## src/rtl/vga_timing_pkg.sv

```systemverilog
// ----------------------------------------------------------------------------
// vga_timing_pkg
//   Shared 640x480@60 timing constants, counter/address widths and the small
//   video-control bundle used by the scan controller and by the capture and
//   convolution blocks that read the same frame buffer.
//
//   Contents:
//     DEF_*          default horizontal/vertical timing (clocks / lines)
//     *_SYNC_FIRST/LAST  default sync-pulse bounds derived from the timing
//     DEF_FB_W       frame-buffer width in pixels (320, upscaled 2x)
//     CNT_W, ADDR_W  scan-counter width and frame-buffer address width
//     vid_ctl_t      {nblank, hsync, vsync} bundle carried down the pipeline
//     VID_CTL_IDLE   inactive value of that bundle (blank, syncs high)
//     in_window()    inclusive range test used for the sync decodes
// ----------------------------------------------------------------------------
package vga_timing_pkg;

  // Horizontal timing, in pixel clocks.
  localparam int DEF_H_ACTIVE = 640;
  localparam int DEF_H_FP     = 16;
  localparam int DEF_H_SYNC   = 96;
  localparam int DEF_H_BP     = 48;
  localparam int DEF_H_TOTAL  = DEF_H_ACTIVE + DEF_H_FP + DEF_H_SYNC + DEF_H_BP;

  // Vertical timing, in lines.
  localparam int DEF_V_ACTIVE = 480;
  localparam int DEF_V_FP     = 10;
  localparam int DEF_V_SYNC   = 2;
  localparam int DEF_V_BP     = 33;
  localparam int DEF_V_TOTAL  = DEF_V_ACTIVE + DEF_V_FP + DEF_V_SYNC + DEF_V_BP;

  // Sync pulse bounds (inclusive) for the default timing.
  localparam int DEF_H_SYNC_FIRST = DEF_H_ACTIVE + DEF_H_FP;
  localparam int DEF_H_SYNC_LAST  = DEF_H_ACTIVE + DEF_H_FP + DEF_H_SYNC - 1;
  localparam int DEF_V_SYNC_FIRST = DEF_V_ACTIVE + DEF_V_FP;
  localparam int DEF_V_SYNC_LAST  = DEF_V_ACTIVE + DEF_V_FP + DEF_V_SYNC - 1;

  // Frame buffer: 320x240, each pixel shown as a 2x2 block.
  localparam int DEF_FB_W = 320;

  // Widths: counters must hold H_TOTAL-1 (799) and V_TOTAL-1 (524);
  // the address must hold 320*240-1 = 76799.
  localparam int CNT_W  = 10;
  localparam int ADDR_W = 17;

  typedef logic [CNT_W-1:0]  cnt_t;
  typedef logic [ADDR_W-1:0] addr_t;

  // Display-area flag and both syncs travel together so they stay aligned.
  typedef struct packed {
    logic nblank;
    logic hsync;
    logic vsync;
  } vid_ctl_t;

  localparam vid_ctl_t VID_CTL_IDLE = '{nblank: 1'b0, hsync: 1'b1, vsync: 1'b1};

  // Inclusive window compare on a scan counter.
  function automatic logic in_window(input cnt_t c, input cnt_t first, input cnt_t last);
    return (c >= first) && (c <= last);
  endfunction

endpackage

```

## src/rtl/scan_counter.sv

```systemverilog
// ----------------------------------------------------------------------------
// scan_counter
//   Raster position counters. hcnt runs 0..H_TOTAL-1 on every enabled clock;
//   vcnt advances when hcnt wraps and itself wraps after V_TOTAL-1. With en low
//   both counters are held at 0 so the scan restarts at the top-left corner.
//
//   Ports:
//     clk        in   pixel clock
//     rst        in   asynchronous active-high reset
//     en         in   scan enable; 0 clears and holds the counters
//     hcnt       out  current pixel column (S0)
//     vcnt       out  current line (S0)
//     line_end   out  strobe: this clock is the last pixel of the line
//     frame_end  out  strobe: this clock is the last pixel of the frame
// ----------------------------------------------------------------------------
module scan_counter
  import vga_timing_pkg::*;
#(
  parameter int H_TOTAL = DEF_H_TOTAL,
  parameter int V_TOTAL = DEF_V_TOTAL
) (
  input  logic             clk,
  input  logic             rst,
  input  logic             en,
  output logic [CNT_W-1:0] hcnt,
  output logic [CNT_W-1:0] vcnt,
  output logic             line_end,
  output logic             frame_end
);

  localparam cnt_t H_LAST = cnt_t'(H_TOTAL - 1);
  localparam cnt_t V_LAST = cnt_t'(V_TOTAL - 1);

  // The strobes are qualified with en so downstream line-advance logic never
  // sees a wrap while the scan is parked.
  assign line_end  = en && (hcnt == H_LAST);
  assign frame_end = line_end && (vcnt == V_LAST);

  // NOTE: sequential state uses non-blocking assignments so every register in
  // the design samples the pre-edge value of its neighbours, independent of
  // the order in which the simulator evaluates the blocks.
  always_ff @(posedge clk or posedge rst) begin
    if (rst) begin
      hcnt <= '0;
      vcnt <= '0;
    end else if (!en) begin
      hcnt <= '0;
      vcnt <= '0;
    end else if (line_end) begin
      hcnt <= '0;
      vcnt <= frame_end ? '0 : vcnt + 1'b1;
    end else begin
      hcnt <= hcnt + 1'b1;
    end
  end

endmodule

```

## src/rtl/vga_scan_ctrl.sv

```systemverilog
// ----------------------------------------------------------------------------
// vga_scan_ctrl
//   VGA raster scan for a 320x240 frame buffer shown 2x upscaled at 640x480.
//   Stage S0 is the raster position from scan_counter. S1 registers the
//   frame-buffer read address; the RAM returns data one clock later, so the
//   display-area flag and both syncs go through two registers to line up with
//   that data at the RGB stage.
//
//   Ports:
//     clk         in   25 MHz pixel clock (only clock)
//     rst         in   asynchronous active-high reset
//     en          in   scan enable; 0 parks the scan at (0,0) with idle outputs
//     rd_addr     out  frame-buffer read address (S1 register), 0 in blanking
//     Nblank      out  1 while the pixel is in the visible area (aligned to data)
//     hsync       out  horizontal sync, active-low (aligned to data)
//     vsync       out  vertical sync, active-low (aligned to data)
//     frame_done  out  one-clock pulse at the start of vertical blanking
// ----------------------------------------------------------------------------
module vga_scan_ctrl
  import vga_timing_pkg::*;
#(
  parameter int H_ACTIVE = DEF_H_ACTIVE,
  parameter int H_FP     = DEF_H_FP,
  parameter int H_SYNC   = DEF_H_SYNC,
  parameter int H_BP     = DEF_H_BP,
  parameter int V_ACTIVE = DEF_V_ACTIVE,
  parameter int V_FP     = DEF_V_FP,
  parameter int V_SYNC   = DEF_V_SYNC,
  parameter int V_BP     = DEF_V_BP,
  parameter int FB_W     = DEF_FB_W
) (
  input  logic              clk,
  input  logic              rst,
  input  logic              en,
  output logic [ADDR_W-1:0] rd_addr,
  output logic              Nblank,
  output logic              hsync,
  output logic              vsync,
  output logic              frame_done
);

  localparam int H_TOTAL = H_ACTIVE + H_FP + H_SYNC + H_BP;
  localparam int V_TOTAL = V_ACTIVE + V_FP + V_SYNC + V_BP;

  localparam cnt_t  H_ACT     = cnt_t'(H_ACTIVE);
  localparam cnt_t  V_ACT     = cnt_t'(V_ACTIVE);
  localparam cnt_t  HS_FIRST  = cnt_t'(H_ACTIVE + H_FP);
  localparam cnt_t  HS_LAST   = cnt_t'(H_ACTIVE + H_FP + H_SYNC - 1);
  localparam cnt_t  VS_FIRST  = cnt_t'(V_ACTIVE + V_FP);
  localparam cnt_t  VS_LAST   = cnt_t'(V_ACTIVE + V_FP + V_SYNC - 1);
  localparam addr_t FB_STRIDE = addr_t'(FB_W);

  // --------------------------------------------------------------------------
  // S0: raster position
  // --------------------------------------------------------------------------
  cnt_t hcnt;
  cnt_t vcnt;
  logic line_end;
  logic frame_end;

  scan_counter #(
    .H_TOTAL (H_TOTAL),
    .V_TOTAL (V_TOTAL)
  ) u_scan (
    .clk       (clk),
    .rst       (rst),
    .en        (en),
    .hcnt      (hcnt),
    .vcnt      (vcnt),
    .line_end  (line_end),
    .frame_end (frame_end)
  );

  // --------------------------------------------------------------------------
  // S0 decode: visible area and raw (pre-pipeline) syncs
  // --------------------------------------------------------------------------
  logic     active;
  vid_ctl_t ctl_s0;

  // NOTE: every signal written here gets a default first, so no path through
  // the block can leave one unassigned and infer a latch.
  always_comb begin
    active        = 1'b0;
    ctl_s0        = VID_CTL_IDLE;
    active        = (hcnt < H_ACT) && (vcnt < V_ACT);
    ctl_s0.nblank = active;
    ctl_s0.hsync  = !in_window(hcnt, HS_FIRST, HS_LAST);
    ctl_s0.vsync  = !in_window(vcnt, VS_FIRST, VS_LAST);
  end

  // --------------------------------------------------------------------------
  // Address generation without a multiplier.
  // line_base tracks (vcnt >> 1) * FB_W: it steps by one buffer row each time
  // an odd line finishes (two display lines per buffer row) and returns to 0
  // with the frame wrap. Past the visible area it keeps stepping, but the
  // address is forced to 0 there, so the extra rows are never used.
  // --------------------------------------------------------------------------
  addr_t line_base;
  addr_t addr_s0;

  assign addr_s0 = line_base + addr_t'(hcnt >> 1);

  // NOTE: rst clears asynchronously; en low clears synchronously on the next
  // clock, so a parked scan and a reset one look identical downstream.
  always_ff @(posedge clk or posedge rst) begin
    if (rst) begin
      line_base <= '0;
    end else if (!en) begin
      line_base <= '0;
    end else if (frame_end) begin
      line_base <= '0;
    end else if (line_end && vcnt[0]) begin
      line_base <= line_base + FB_STRIDE;
    end
  end

  // S1: registered read address, zero outside the visible area.
  always_ff @(posedge clk or posedge rst) begin
    if (rst) begin
      rd_addr <= '0;
    end else if (!en) begin
      rd_addr <= '0;
    end else begin
      rd_addr <= active ? addr_s0 : '0;
    end
  end

  // --------------------------------------------------------------------------
  // Control pipeline: S0 -> S1 -> S2. S2 lines up with RAM data, which
  // arrives one clock after rd_addr.
  // --------------------------------------------------------------------------
  vid_ctl_t ctl_s1;
  vid_ctl_t ctl_s2;

  always_ff @(posedge clk or posedge rst) begin
    if (rst) begin
      ctl_s1 <= VID_CTL_IDLE;
      ctl_s2 <= VID_CTL_IDLE;
    end else if (!en) begin
      ctl_s1 <= VID_CTL_IDLE;
      ctl_s2 <= VID_CTL_IDLE;
    end else begin
      ctl_s1 <= ctl_s0;
      ctl_s2 <= ctl_s1;
    end
  end

  assign Nblank = ctl_s2.nblank;
  assign hsync  = ctl_s2.hsync;
  assign vsync  = ctl_s2.vsync;

  // --------------------------------------------------------------------------
  // frame_done: high for the clock after S0 sits at (0, V_ACTIVE). A reset
  // before that point restarts the scan at line 0, so an aborted frame never
  // reaches the decode and produces no pulse.
  // --------------------------------------------------------------------------
  always_ff @(posedge clk or posedge rst) begin
    if (rst) begin
      frame_done <= 1'b0;
    end else if (!en) begin
      frame_done <= 1'b0;
    end else begin
      frame_done <= (hcnt == '0) && (vcnt == V_ACT);
    end
  end

endmodule
```

## config.mk

```make
export PLATFORM = ihp-sg13g2
export DESIGN_NAME = vga_scan_ctrl
export DESIGN_NICKNAME = d
export VERILOG_FILES = /design/src/rtl/vga_timing_pkg.sv /design/src/rtl/scan_counter.sv /design/src/rtl/vga_scan_ctrl.sv
export SDC_FILE = /design/constraint.sdc
export NUM_CORES = 1
export LEC_CHECK = 0
export BUFFER_PORTS_ARGS = -buffer_cell sg13g2_buf_4
export CORE_AREA = 20 20 152 155
export DETAILED_ROUTE_END_ITERATION = 8
export DIE_AREA = 0 0 172 175
export GPL_TIMING_DRIVEN = 0
export PLACE_DENSITY = 0.48
export SLEW_MARGIN = 25
export SYNTH_ARGS = -nofsm -noshare
export SYNTH_HDL_FRONTEND = slang
export SYNTH_HIERARCHICAL = 1
export SYNTH_SLANG_ARGS = --single-unit
```

## constraint.sdc

```tcl
create_clock -name clk -period 3.5 [get_ports clk]
set_clock_uncertainty 0.1 [all_clocks]
set_input_delay 0.175 -clock clk [delete_from_list [all_inputs] [get_ports clk]]
set_output_delay 0.175 -clock clk [all_outputs]
set_load 0.01 [all_outputs]
```

==> results.rst, run 1 <==
.. list-table::
   :header-rows: 1

   * - Metric
     - Value
   * - Largest fanout on the critical path
     - 8
   * - Final period util
     - 0.621
   * - Growth of design area from synthesis to finish
     - 12.9%
   * - Sequential area share after synthesis
     - 0.528
   * - Cts bufs inserted
     - 9
   * - WP data required
     - 3.52 ns
   * - I/O pin count
     - 24
   * - Maximum frequency from static timing analysis
     - 460 MHz
   * - Library cells used by synthesis
     - 35
   * - Setup repair after global routing missed its margin
     - false
   * - Pre-CTS setup slack
     - 1.35 ns
   * - Number of DRC markers in iteration 0
     - 94
   * - Final routed wire length divided by cell count
     - 25.8 um
   * - HP Class
     - flop to flop
   * - Min Tclk post-route
     - 2.17 ns
   * - Global-route usage over all layers
     - 0.0422
   * - Least-Margin Pin Slew
     - 0.455 ns
   * - I/O Buffers
     - 23
   * - Site Rows
     - 35
   * - Commonest non-fill, non-tap cell in the layout
     - sg13g2_dfrbpq_1
   * - Detailed-routing wirelength on Metal2
     - 4770 um
   * - Cell with the largest stage delay on the worst path
     - sg13g2_dlygate4sd3_1
   * - Antenna violations before repair
     - 0
   * - Net count after synthesis
     - 290
   * - HPWL Detailed
     - 6700 um
   * - Final estimated routing congestion in global placement
     - 0.453
   * - Grt ovf
     - 0
   * - Diodes inserted
     - 0
   * - Fin. Hold Viols
     - 0
   * - Post-route DRC violation count
     - 0
   * - Clock-pin transition on the worst setup and hold timing paths
     - 0.05 ns
   * - Die Outline Area
     - 0.0301 mm2
   * - Post-route ant nets
     - 0
   * - Setup_tns
     - 0 ns
   * - Cell family contributing the most delay on the critical path
     - buffers and inverters
   * - Cell chosen for the clock root
     - sg13g2_buf_4
   * - Fraction of final layout cells with drive strength greater than 1
     - 0.136
   * - Leakage component of the power
     - 753 nW
   * - Std-Cell Core Area
     - 0.0174 mm2
   * - Worst Path Class, Setup
     - primary input to flop
   * - Largest vdd supply drop
     - 2.53 mV
   * - Critical path arrival
     - 2.19 ns
   * - Number of hold-repair buffers added at the cts stage
     - 0
   * - Final core area utilization
     - 0.331
   * - Count of cells resized by post-cts repair
     - 0
   * - Nature of the critical path startpoint
     - primary input
   * - Synthesized instance count
     - 287
   * - Pin count of the biggest net entering global routing
     - 9
   * - Wire length of the first global-routing pass
     - 14500 um
   * - First-pass iteration count of the detailed router
     - 4
   * - Routed wl Metal3
     - 4030 um
   * - Power density normalized to cell area
     - 195 mW/mm2
   * - FF-to-FF path depth
     - 11
   * - Power Total
     - 1.12 mW
   * - Vias in the first global route
     - 2270
   * - TritonCTS clock tree
     - built
   * - Number of register bits inferred by synthesis
     - 55
   * - Top Metal Used
     - Metal4
   * - Clk buf depth
     - 2
   * - Net count, final
     - 349
   * - Overall die width
     - 172 um
   * - Setup slack of the critical path after layout
     - 1.33 ns
   * - Remaining max-slew budget at the tightest pin
     - 0.819
   * - Height of the die
     - 175 um
   * - Routed vias
     - 2168
   * - Detailed-route wire length
     - 8900 um
   * - Count of buffers added by post-CTS timing repair for setup
     - 0
   * - Yosys warning count
     - 4
   * - Slew Limit Fails
     - 0
   * - Logic depth of the worst path, buffers included
     - 12
   * - Buf/Inv on CP
     - 6
   * - Number of cells on the worst hold path
     - 1
   * - Kind of end point of the critical path
     - flop
   * - Number of maximum-capacitance violations
     - 0
   * - Worst R2R Setup Slack
     - 1.33 ns
   * - Count of final setup violators
     - 0
   * - Outcome
     - finished, final reports clean
   * - Number of max-fanout violations in the final report
     - 0
   * - Commonest cells after routing, fill and taps aside
     - sg13g2_dfrbpq_1, sg13g2_buf_4, sg13g2_nor2_1
   * - Number of well taps
     - 0
   * - Total number of clock tree sinks
     - 55
   * - Initial Util
     - 0.293
   * - Via-to-Cell Ratio
     - 6.28
   * - Level count of the clock H-tree
     - 3
   * - Largest stage delay on the critical path
     - 0.35 ns
   * - Synth Cell Area
     - 0.00510 mm2
   * - Post-Synthesis Mean Instance Area
     - 17.8 um2
   * - Critical Path, Cell by Cell
     - dlygate4sd3_1, buf_4, buf_8, nand4_1, buf_4, buf_1, nor2_1, nand2_1, buf_1, nor4_1, nand3_1, a21oi_1
   * - Metal4 Routed Length
     - 98 um
   * - Clock latency on the worst-skew pair
     - 0.24 ns
## Yosys cell counts, drive strengths merged
cell type / n / share of area
dfrbpq: 55 / 0.53
nor2: 33 / 0.048
and2: 26 / 0.046
nand3: 15 / 0.027
nand2: 14 / 0.021
xnor2: 14 / 0.040
inv: 12 / 0.014
a21oi: 11 / 0.020
buf: 11 / 0.031
nand4: 11 / 0.023
nor3: 11 / 0.021
o21ai: 11 / 0.020
mux2: 10 / 0.036
nor4: 9 / 0.019
xor2: 8 / 0.023
and4: 6 / 0.017
nand2b: 5 / 0.0089
nor2b: 5 / 0.0096
or2: 5 / 0.0089
or4: 5 / 0.014
and3: 3 / 0.0075
or3: 3 / 0.0075
a221oi: 2 / 0.0057
a22oi: 1 / 0.0021
nand3b: 1 / 0.0025
## power by group
part	switching [mW]	internal, mW
Clock	0.137	0.0959
Sequential	0.00318	0.850
Combinational	0.0206	0.0126
Total	0.161	0.959
## kinds of logic after synthesis
kind of cell	count (synthesis)	synth area share
xor gates and xnor gates	22	0.0626
buffers and inverters	23	0.0455
AOI/OAI and AO/OA	25	0.0469
and+or+nand+nor	152	0.281
DFF	55	0.528
muxes	10	0.0356
## worst register-to-register path, delay by kind of cell, from the launching register on
family	cells	stage delay [ns]
compound gates	1	0.08
buf+inv	4	0.65
simple gates	6	1.01
flops	1	0.20
## through the flow
stage                     hold slack (ns)  cell area [um2]  std cells
after floorplan                     0.149             5100        287
after CTS                         0.00844             5750        344
after global routing                0.173             5760        345
after detailed placement            0.151             5610        334
final                               0.170             5760        345
after global placement              0.150             5440        310
## registers in the layout (all words and copies together) (netlist names)
signal,flops
u_scan/hcnt,10
Nblank,1
ctl_s1,3
hsync,1
vsync,1
u_scan/vcnt,10
line_base,11
frame_done,1
rd_addr,17
## per-layer routing
metal   track usage  vias to the layer above
Metal3       0.0648                       24
Metal1            -                     1158
Metal5            0                        -
Metal4            0                        0
Metal2        0.109                      986
## area by class of cell
class | count | area, um2
inverter | 12 | 72.6
clock inverter | 1 | 5.44
multi-input combinational | 209 | 2180
timing repair buffer | 48 | 524
fill | 1132 | 11600
clock buffer | 9 | 131
buffer | 11 | 160
sequential | 55 | 2690
## final timing paths
| check | from | to |
|---|---|---|
| setup / recovery | en | line_base[16] |
| hold / removal | ctl_s1[1] | hsync |
| setup reg to reg | u_scan/hcnt[7] | line_base[16] |
| hold reg to reg | ctl_s1[1] | hsync |
| max in group asynchronous | rst | u_scan/hcnt[0] |
| min in group asynchronous | rst | line_base[8] |
Power figures use the tool's default switching activity.
==> inputs of run 2 (changes only) <==
- ABC_AREA: default -> 1
- CORE_AREA: 20 20 152 155 -> 20 20 148 151
- DIE_AREA: 0 0 172 175 -> 0 0 168 171
- PLACE_DENSITY: 0.48 -> 0.5
- clock period: 3.5 -> 1.9 ns (I/O delays scaled with it)
==> run 2 against run 1 <==
Net effect: critical path type is now flop to flop; clock-buffer cell count unchanged; largest cell class unchanged; via count down 3.2%; first-iteration DRC count down 14%; non-clock buffer count down 2; global-route usage down 0.20 points.
==> results.rst, run 2 <==
.. list-table::
   :header-rows: 1

   * - Metric
     - Value
   * - Cell Area, Placed
     - 0.00524 mm2 (-6.5%)
   * - Fraction of final layout cells with drive strength greater than 1
     - 0.208 (+0.0713)
   * - Pin count of the biggest net entering global routing
     - 9 (unchanged)
   * - Critical register-to-register path endpoint
     - line_base[15]
   * - Post-synth top area share
     - 0.560 (+0.0323)
   * - Nature of the critical path startpoint
     - flop
   * - Cell with the largest stage delay on the worst path
     - sg13g2_dfrbpq_1
   * - Worst Path Class, Setup
     - flop to flop
   * - Max reg flops
     - 17 (unchanged)
   * - Post-route DRC violation count
     - 0 (unchanged)
   * - Net count after synthesis
     - 309 (+6.6%)
   * - Site Rows
     - 33 (-5.7%)
   * - I/O pin count
     - 24 (unchanged)
   * - Number of max-fanout violations in the final report
     - 0 (unchanged)
   * - Largest stage delay on the critical path
     - 0.22 ns (-0.13 ns)
   * - Largest registers
     - rd_addr x17, line_base x11
   * - Diodes inserted
     - 0 (unchanged)
   * - Clock-pin transition on the worst setup and hold timing paths
     - 0.06 ns (about the same)
   * - Main flop type after synthesis
     - sg13g2_dfrbpq_1
   * - First-pass iteration count of the detailed router
     - 4 (unchanged)
   * - Largest vdd supply drop
     - 6.36 mV (+150%)
   * - Initial Util
     - 0.302 (+0.00867)
   * - HP Class
     - primary input to async pin
   * - Least-Margin Pin Slew
     - 0.272 ns (-0.183 ns)
   * - Cell types occupying the most area after synthesis
     - sg13g2_dfrbpq_1, sg13g2_nor2_1, sg13g2_nand2_1, sg13g2_inv_1, sg13g2_nor3_1
   * - Global-route usage over all layers
     - 0.0403 (-0.00196)
   * - Power density normalized to cell area
     - 372 mW/mm2 (+91%)
   * - Clk buf depth
     - 2 (unchanged)
   * - Reg-to-Reg Start
     - u_scan/hcnt[8]
   * - Setup slack of the critical path after layout
     - 0.122 ns (-1.20 ns)
   * - WHS
     - 0.117 ns (-0.0523 ns)
   * - Number of DRC markers in iteration 0
     - 81 (-14%)
   * - Library cells used by synthesis
     - 25 (-29%)
   * - Cell family contributing the most delay on the critical path
     - simple AND/OR/NAND/NOR gates
   * - Clock latency on the worst-skew pair
     - 0.24 ns (about the same)
   * - Vias in the first global route
     - 2057 (-9.4%)
   * - Commonest non-fill, non-tap cell in the layout
     - sg13g2_dfrbpq_1
   * - Post-route ant nets
     - 0 (unchanged)
   * - Pre-CTS setup slack
     - -0.213 ns (-1.56 ns)
   * - Leading area contributor after synthesis
     - sg13g2_dfrbpq_1
   * - Maximum frequency from static timing analysis
     - 562 MHz
   * - Most frequently used cell type in the post-synthesis netlist
     - sg13g2_dfrbpq_1
   * - FF-to-FF path depth
     - 18 (+7)
   * - Kind of end point of the critical path
     - flop
   * - Die Outline Area
     - 0.0287 mm2 (-4.6%)
   * - Finished Cell Area
     - 0.00556 mm2 (-3.5%)
   * - Fin. Hold Viols
     - 0 (unchanged)
   * - Min Tclk post-route
     - 1.78 ns
   * - Commonest cells after routing, fill and taps aside
     - sg13g2_dfrbpq_1, sg13g2_inv_1, sg13g2_nor2_1
   * - Wire length of the first global-routing pass
     - 13100 um (-9.5%)
   * - Synthesized instance count
     - 306 (+6.6%)
   * - Buf/Inv on CP
     - 7 (+1)
   * - Detailed-route wire length
     - 8090 um (-9.1%)
   * - Grt ovf
     - 0 (unchanged)
   * - Largest fanout on the critical path
     - 8 (unchanged)
   * - Number of register bits inferred by synthesis
     - 55 (unchanged)
   * - Level count of the clock H-tree
     - 3 (unchanged)
   * - Final Non-Filler Cells
     - 371 (+7.5%)
   * - I/O Buffers
     - 23 (unchanged)
   * - Number of maximum-capacitance violations
     - 0 (unchanged)
   * - Remaining max-slew budget at the tightest pin
     - 0.891 (+0.0729)
   * - Yosys warning count
     - 4 (unchanged)
   * - Cts bufs inserted
     - 9 (unchanged)
   * - Antenna violations before repair
     - 0 (unchanged)
   * - WP data required
     - 1.91 ns (-1.61 ns)
   * - Cell chosen for the clock root
     - sg13g2_buf_4
   * - Std-Cell Core Area
     - 0.0159 mm2 (-8.5%)
   * - Post-Synthesis Mean Instance Area
     - 15.7 um2 (-12%)
   * - Final core area utilization
     - 0.349 (+0.0179)
   * - Number of well taps
     - 0 (unchanged)
   * - CP most frequent cell
     - sg13g2_nor2_2
   * - Via-to-Cell Ratio
     - 5.66 (-10%)
   * - Growth of design area from synthesis to finish
     - 15.6%
   * - Most flops, register
     - rd_addr
   * - Count of fill cells added during filler insertion
     - 1055 (-6.8%)
   * - Sequential area share after synthesis
     - 0.560 (+0.0323)
   * - Final routed wire length divided by cell count
     - 21.8 um (-15%)
   * - Net count, final
     - 375 (+7.4%)
   * - Slew Limit Fails
     - 0 (unchanged)
   * - Critical path arrival
     - 1.79 ns (-0.40 ns)
   * - Total number of clock tree sinks
     - 55 (unchanged)
   * - Final estimated routing congestion in global placement
     - 0.465 (+2.6%)
   * - HPWL Detailed
     - 5970 um (-11%)
   * - Leading cell types by count after synthesis
     - sg13g2_dfrbpq_1, sg13g2_inv_1, sg13g2_nor2_1
   * - Number of instances in the placed design
     - 343 (+2.7%)
   * - Critical Path, Cell by Cell
     - buf_8, inv_1, nor2_1, nand4_1, nor2_2, buf_8, inv_1, nor4_2, nor2_2, inv_4, nor2_2, inv_2, nand3_1, nor2_2, inv_2, nor2_2, nor2_2, nor3_2
   * - Outcome
     - finished, final reports clean
   * - Final period util
     - 0.936
   * - Height of the die
     - 171 um (-2.3%)
   * - TritonCTS clock tree
     - built
   * - Routed vias
     - 2099 (-3.2%)
   * - Power Total
     - 2.07 mW (+84%)
   * - Leakage component of the power
     - 666 nW (-12%)
   * - Setup_tns
     - 0 ns (unchanged)
   * - Overall die width
     - 168 um (-2.3%)
   * - Count of final setup violators
     - 0 (unchanged)
   * - Worst R2R Setup Slack
     - 0.12 ns (-1.20 ns)
   * - Synth Cell Area
     - 0.00481 mm2 (-5.8%)
[run 2: cell count changes in the layout (fill, tap and decap cells not counted), moves of 12 or more]
cell	before	now
sg13g2_xnor2_1	14	1
sg13g2_inv_1	11	45
sg13g2_nand2_2	1	13
sg13g2_nor3_1	10	23
sg13g2_and2_1	26	2
sg13g2_nand2_1	13	34
[run 2: how the worst max path moves through the flow]
stage / cells after the start / endpoint / start / slack (ns)
3_3_place_gp: 16 / line_base[15] / u_scan/hcnt[8] / -0.09
5_1_grt: 17 / line_base[15] / u_scan/hcnt[0] / -0.03
3_5_place_dp: 18 / line_base[15] / u_scan/hcnt[8] / -0.21
6_report: 18 / line_base[15] / u_scan/hcnt[8] / 0.12
2_1_floorplan: 16 / line_base[15] / u_scan/hcnt[8] / 0.24
4_1_cts: 18 / line_base[15] / u_scan/hcnt[8] / 0.03
[run 2: worst reg2reg max path: stages (launching register included)]
cell	delay [ns]
sg13g2_dfrbpq_1	0.22
sg13g2_buf_8	0.10
sg13g2_inv_1	0.03
sg13g2_nor2_1	0.05
sg13g2_nand4_1	0.11
sg13g2_nor2_2	0.11
sg13g2_buf_8	0.10
sg13g2_inv_1	0.05
sg13g2_nor4_2	0.14
sg13g2_nor2_2	0.11
sg13g2_inv_4	0.04
sg13g2_nor2_2	0.03
sg13g2_inv_2	0.05
sg13g2_nand3_1	0.12
sg13g2_nor2_2	0.10
sg13g2_inv_2	0.04
sg13g2_nor2_2	0.06
sg13g2_nor2_2	0.04
sg13g2_nor3_2	0.06
[run 2: cell type report]
cell class,instances,area [um2],area share
sequential,55,2700,0.486
multi-input combinational,198,1810,0.325
clock inverter,1,5.44,0.000979
inverter,51,298,0.0535
buffer,2,21.8,0.00392
timing repair buffer,55,599,0.108
clock buffer,9,131,0.0235
[run 2: cell families after synthesis]
group                  synth area share
AND/OR/NAND/NOR                   0.309
flip-flops                        0.560
buffers and inverters            0.0664
AO/OA/AOI/OAI                    0.0577
XOR/XNOR                        0.00604
[run 2: metal layers]
layer   vias up  routed length, um  global-route usage
Metal1     1159                  -                   -
Metal2      916               4260               0.102
Metal3       24               3670              0.0643
Metal4        0                155                   0
Metal5        -                  0                   0
[run 2: report_power, final]
group          internal (mW)  switching, mW
Combinational         0.0221         0.0435
Sequential              1.57        0.00304
Clock                  0.177          0.255
Total                   1.77          0.301
[run 2: timing repair]
| action | CTS | global route |
|---|---|---|
| hold buffers | 0 | 0 |
| cloned | 0 | 0 |
| pin swaps | 1 | 6 |
| resized for setup | 3 | 7 |
| setup buffers | 1 | 17 |
| setup endpoints to repair | 3 | 3 |
==> inputs of run 3 (changes only) <==
- PLACE_DENSITY: 0.5 -> 0.48
- SLEW_MARGIN: 25 -> 30
- clock period: 1.9 -> 1.78 ns (I/O delays scaled with it)
==> run 3 against run 2 <==
Net effect: fmax is 8.4% higher; register-to-register slack better by 0.02 ns; global-route usage is 0.14 points higher; flip-flop and latch count stayed put; final area hardly changed; hold slack worse by 0.011 ns; clock power is 5.3% higher; sequential share of layout area is 0.097 points higher; via count is 0.19% lower; core utilization hardly changed; routed wire length is 0.68% higher; sequential power is 7% higher; largest cell class unchanged; largest power group unchanged; highest routed layer unchanged.
==> results.rst, run 3 (synthesis results as in run 2) <==
.. list-table::
   :header-rows: 1

   * - Metric
     - Value
   * - Outcome
     - finished, final reports clean
   * - Most Used Layer, Global Route
     - Metal2
   * - GR Util Metal3
     - 0.0682 (+0.00386)
   * - Nature of the critical path startpoint
     - flop
   * - Commonest cells after routing, fill and taps aside
     - sg13g2_dfrbpq_1, sg13g2_inv_1, sg13g2_nor2_1
   * - Largest registers
     - rd_addr x17, line_base x11
   * - Remaining max-slew budget at the tightest pin
     - 0.897 (+0.00567)
   * - Leakage component of the power
     - 669 nW (+0.49%)
   * - Site Rows
     - 33 (unchanged)
   * - Net count, final
     - 372 (-0.80%)
   * - Final period util
     - 0.922 (-0.0142)
   * - Worst Path Class, Setup
     - flop to flop
   * - Overall die width
     - 168 um (unchanged)
   * - Total number of clock tree sinks
     - 55 (unchanged)
   * - Growth of design area from synthesis to finish
     - 15.5% (about the same)
   * - Clock-pin transition on the worst setup and hold timing paths
     - 0.06 ns (about the same)
   * - Pin count of the biggest net entering global routing
     - 9 (unchanged)
   * - Critical Path, Cell by Cell
     - inv_1, nor3_2, nand2_2, nor2_2, inv_2, nor4_2, nor2_2, inv_4, nor2_2, inv_2, nand3_1, nor2_2, inv_2, nor2_2, buf_1, nor3_2
   * - Clock latency on the worst-skew pair
     - 0.24 ns (about the same)
   * - Routed wl Metal3
     - 3790 um (+3.2%)
   * - GRT Metal2 Usage
     - 0.103 (+0.00113)
   * - Number of well taps
     - 0 (unchanged)
   * - Antenna violations before repair
     - 0 (unchanged)
   * - Diodes inserted
     - 0 (unchanged)
   * - Commonest non-fill, non-tap cell in the layout
     - sg13g2_dfrbpq_1
   * - Initial Util
     - 0.302 (unchanged)
   * - I/O Buffers
     - 23 (unchanged)
   * - Metal4 Usage GRT
     - 0 (unchanged)
   * - Fin. Hold Viols
     - 0 (unchanged)
   * - Height of the die
     - 171 um (unchanged)
   * - Largest stage delay on the critical path
     - 0.23 ns (about the same)
   * - Fraction of final layout cells with drive strength greater than 1
     - 0.226 (+0.0180)
   * - Final estimated routing congestion in global placement
     - 0.461 (-0.90%)
   * - Via-to-Cell Ratio
     - 5.69 (+0.62%)
   * - Post-route DRC violation count
     - 0 (unchanged)
   * - Post-route ant nets
     - 0 (unchanged)
   * - Wire length of the first global-routing pass
     - 13400 um (+2.2%)
   * - Final routed wire length divided by cell count
     - 22.1 um (+1.5%)
   * - WP data required
     - 1.81 ns (-0.10 ns)
   * - Sequential cell fraction of total power
     - 0.762 (+0.003)
   * - Max reg flops
     - 17 (unchanged)
   * - Std-Cell Core Area
     - 0.0159 mm2 (unchanged)
   * - Level count of the clock H-tree
     - 3 (unchanged)
   * - Number of hold-repair buffers added at the cts stage
     - 0 (unchanged)
   * - NetSw
     - 0.316 mW (+5.0%)
   * - Die Outline Area
     - 0.0287 mm2 (unchanged)
   * - Portion of total power attributed to the clock network
     - 0.207 (-0.002)
   * - TritonCTS clock tree
     - built
   * - WHS
     - 0.106 ns (-0.0110 ns)
   * - First-pass iteration count of the detailed router
     - 4 (unchanged)
   * - Global-route usage over all layers
     - 0.0416 (+0.00135)
   * - Min Tclk post-route
     - 1.64 ns (-0.138 ns)
   * - Number of maximum-capacitance violations
     - 0 (unchanged)
   * - Worst R2R Setup Slack
     - 0.14 ns (+0.02 ns)
   * - Kind of end point of the critical path
     - flop
   * - Routed vias
     - 2095 (-0.19%)
   * - Largest vdd supply drop
     - 5.39 mV (-15%)
   * - Slew Limit Fails
     - 0 (unchanged)
   * - Metal4 Routed Length
     - 32 um (-79%)
   * - Cell Area, Placed
     - 0.00524 mm2 (unchanged)
   * - Largest fanout on the critical path
     - 4 (-4)
   * - Power density normalized to cell area
     - 396 mW/mm2 (+6.5%)
   * - Cell with the largest stage delay on the worst path
     - sg13g2_dfrbpq_1
   * - Detailed-route wire length
     - 8140 um (+0.68%)
   * - Number of DRC markers in iteration 0
     - 56 (-31%)
   * - Finished Cell Area
     - 0.00556 mm2 (about the same)
   * - Cell family contributing the most delay on the critical path
     - simple AND/OR/NAND/NOR gates
   * - Number of instances in the placed design
     - 343 (unchanged)
   * - Net Sw Frac
     - 0.144 (-0.00197)
   * - Cts bufs inserted
     - 9 (unchanged)
   * - Clk buf depth
     - 2 (unchanged)
   * - Grt ovf
     - 0 (unchanged)
   * - Vias in the first global route
     - 2212 (+7.5%)
   * - Critical path arrival
     - 1.67 ns (-0.12 ns)
   * - Internal power of the cells
     - 1.88 mW (+6.7%)
   * - Detailed-routing wirelength on Metal2
     - 4320 um (+1.4%)
   * - Most flops, register
     - rd_addr
   * - Count of final setup violators
     - 0 (unchanged)
   * - Cell chosen for the clock root
     - sg13g2_buf_4
   * - Part of the total power dissipated in combinational logic
     - 0.031 (about the same)
   * - Maximum frequency from static timing analysis
     - 610 MHz (+8.4%)
   * - Final Non-Filler Cells
     - 368 (-0.81%)
   * - HPWL Detailed
     - 6030 um (+1.1%)
   * - I/O pin count
     - 24 (unchanged)
   * - Buf/Inv on CP
     - 6 (-1)
   * - Least-Margin Pin Slew
     - 0.258 ns (-0.0142 ns)
   * - HP Class
     - primary input to flop
   * - CP most frequent cell
     - sg13g2_nor2_2
   * - Number of max-fanout violations in the final report
     - 0 (unchanged)
run 3: cell types whose count changed in the layout (fill, tap and decap cells not counted), moves of 2 or more:
| cell | previous run | this run |
|---|---|---|
| sg13g2_dfrbpq_2 | 3 | 5 |
| sg13g2_inv_1 | 45 | 43 |
| sg13g2_dfrbpq_1 | 52 | 50 |
| sg13g2_buf_1 | 31 | 28 |
| sg13g2_inv_2 | 5 | 7 |
run 3: power by group through the flow:
stage / logic [mW] / registers (mW) / clock network (mW)
finish: 0.0679 / 1.68 / 0.455
global route: 0.0770 / 1.67 / 0.523
CTS: 0.0684 / 1.67 / 0.483
detailed placement: 0.0664 / 1.70 / 0
global placement: 0.0583 / 1.70 / 0
floorplan: 0.0362 / 1.70 / 0
run 3: layout make-up:
| cell class | count | area [um2] |
|---|---|---|
| Timing Repair Buffer | 52 | 577 |
| Multi-Input combinational cell | 198 | 1820 |
| Clock buffer | 9 | 131 |
| Buffer | 2 | 21.8 |
| Inverter | 51 | 301 |
| Clock inverter | 1 | 5.44 |
| Fill cell | 1036 | 10400 |
| Sequential cell | 55 | 2700 |
run 3: worst paths after layout:
| path | start | depth (start not counted) | end |
|---|---|---|---|
| min in group asynchronous | rst | 3 | frame_done |
| max in group asynchronous | rst | 5 | line_base[6] |
| hold reg to reg | ctl_s1[2] | 2 | Nblank |
| setup reg to reg | u_scan/hcnt[3] | 16 | line_base[14] |
| setup / recovery | u_scan/hcnt[3] | 16 | line_base[14] |
| hold / removal | en | 7 | u_scan/vcnt[9] |
run 3: timing repair:
| item | 4_1_cts | 5_1_grt |
|---|---|---|
| setup buffers | 7 | 9 |
| pin swaps | 5 | 6 |
| gates resized for setup | 9 | 9 |
| endpoints found under the setup margin | 7 | 4 |
run 3: through the flow:
stage / TNS, ns / worst slack, ns / power (mW) / util
after floorplan: 0 / 0.115 / 1.74 / -
after global placement: -0.527 / -0.228 / 1.76 / 0.323
after detailed placement: -1.04 / -0.353 / 1.77 / 0.329
after CTS: 0 / 0.0147 / 2.22 / 0.344
after global routing: -0.00991 / -0.00728 / 2.27 / 0.349
final: 0 / 0.140 / 2.20 / 0.349
run 3: worst min-delay path: stages:
cell	delay, ns
sg13g2_buf_4	0.06
sg13g2_nand4_1	0.05
sg13g2_nor2_2	0.06
sg13g2_inv_2	0.04
sg13g2_nor2_1	0.04
sg13g2_nand2_1	0.03
sg13g2_nand2_1	0.04
run 3: routing by layer:
metal / up-vias / part of all wire
Metal4: 0 / 0.0039
Metal2: 934 / 0.53
Metal5: - / 0
Metal3: 7 / 0.47
Metal1: 1154 / -
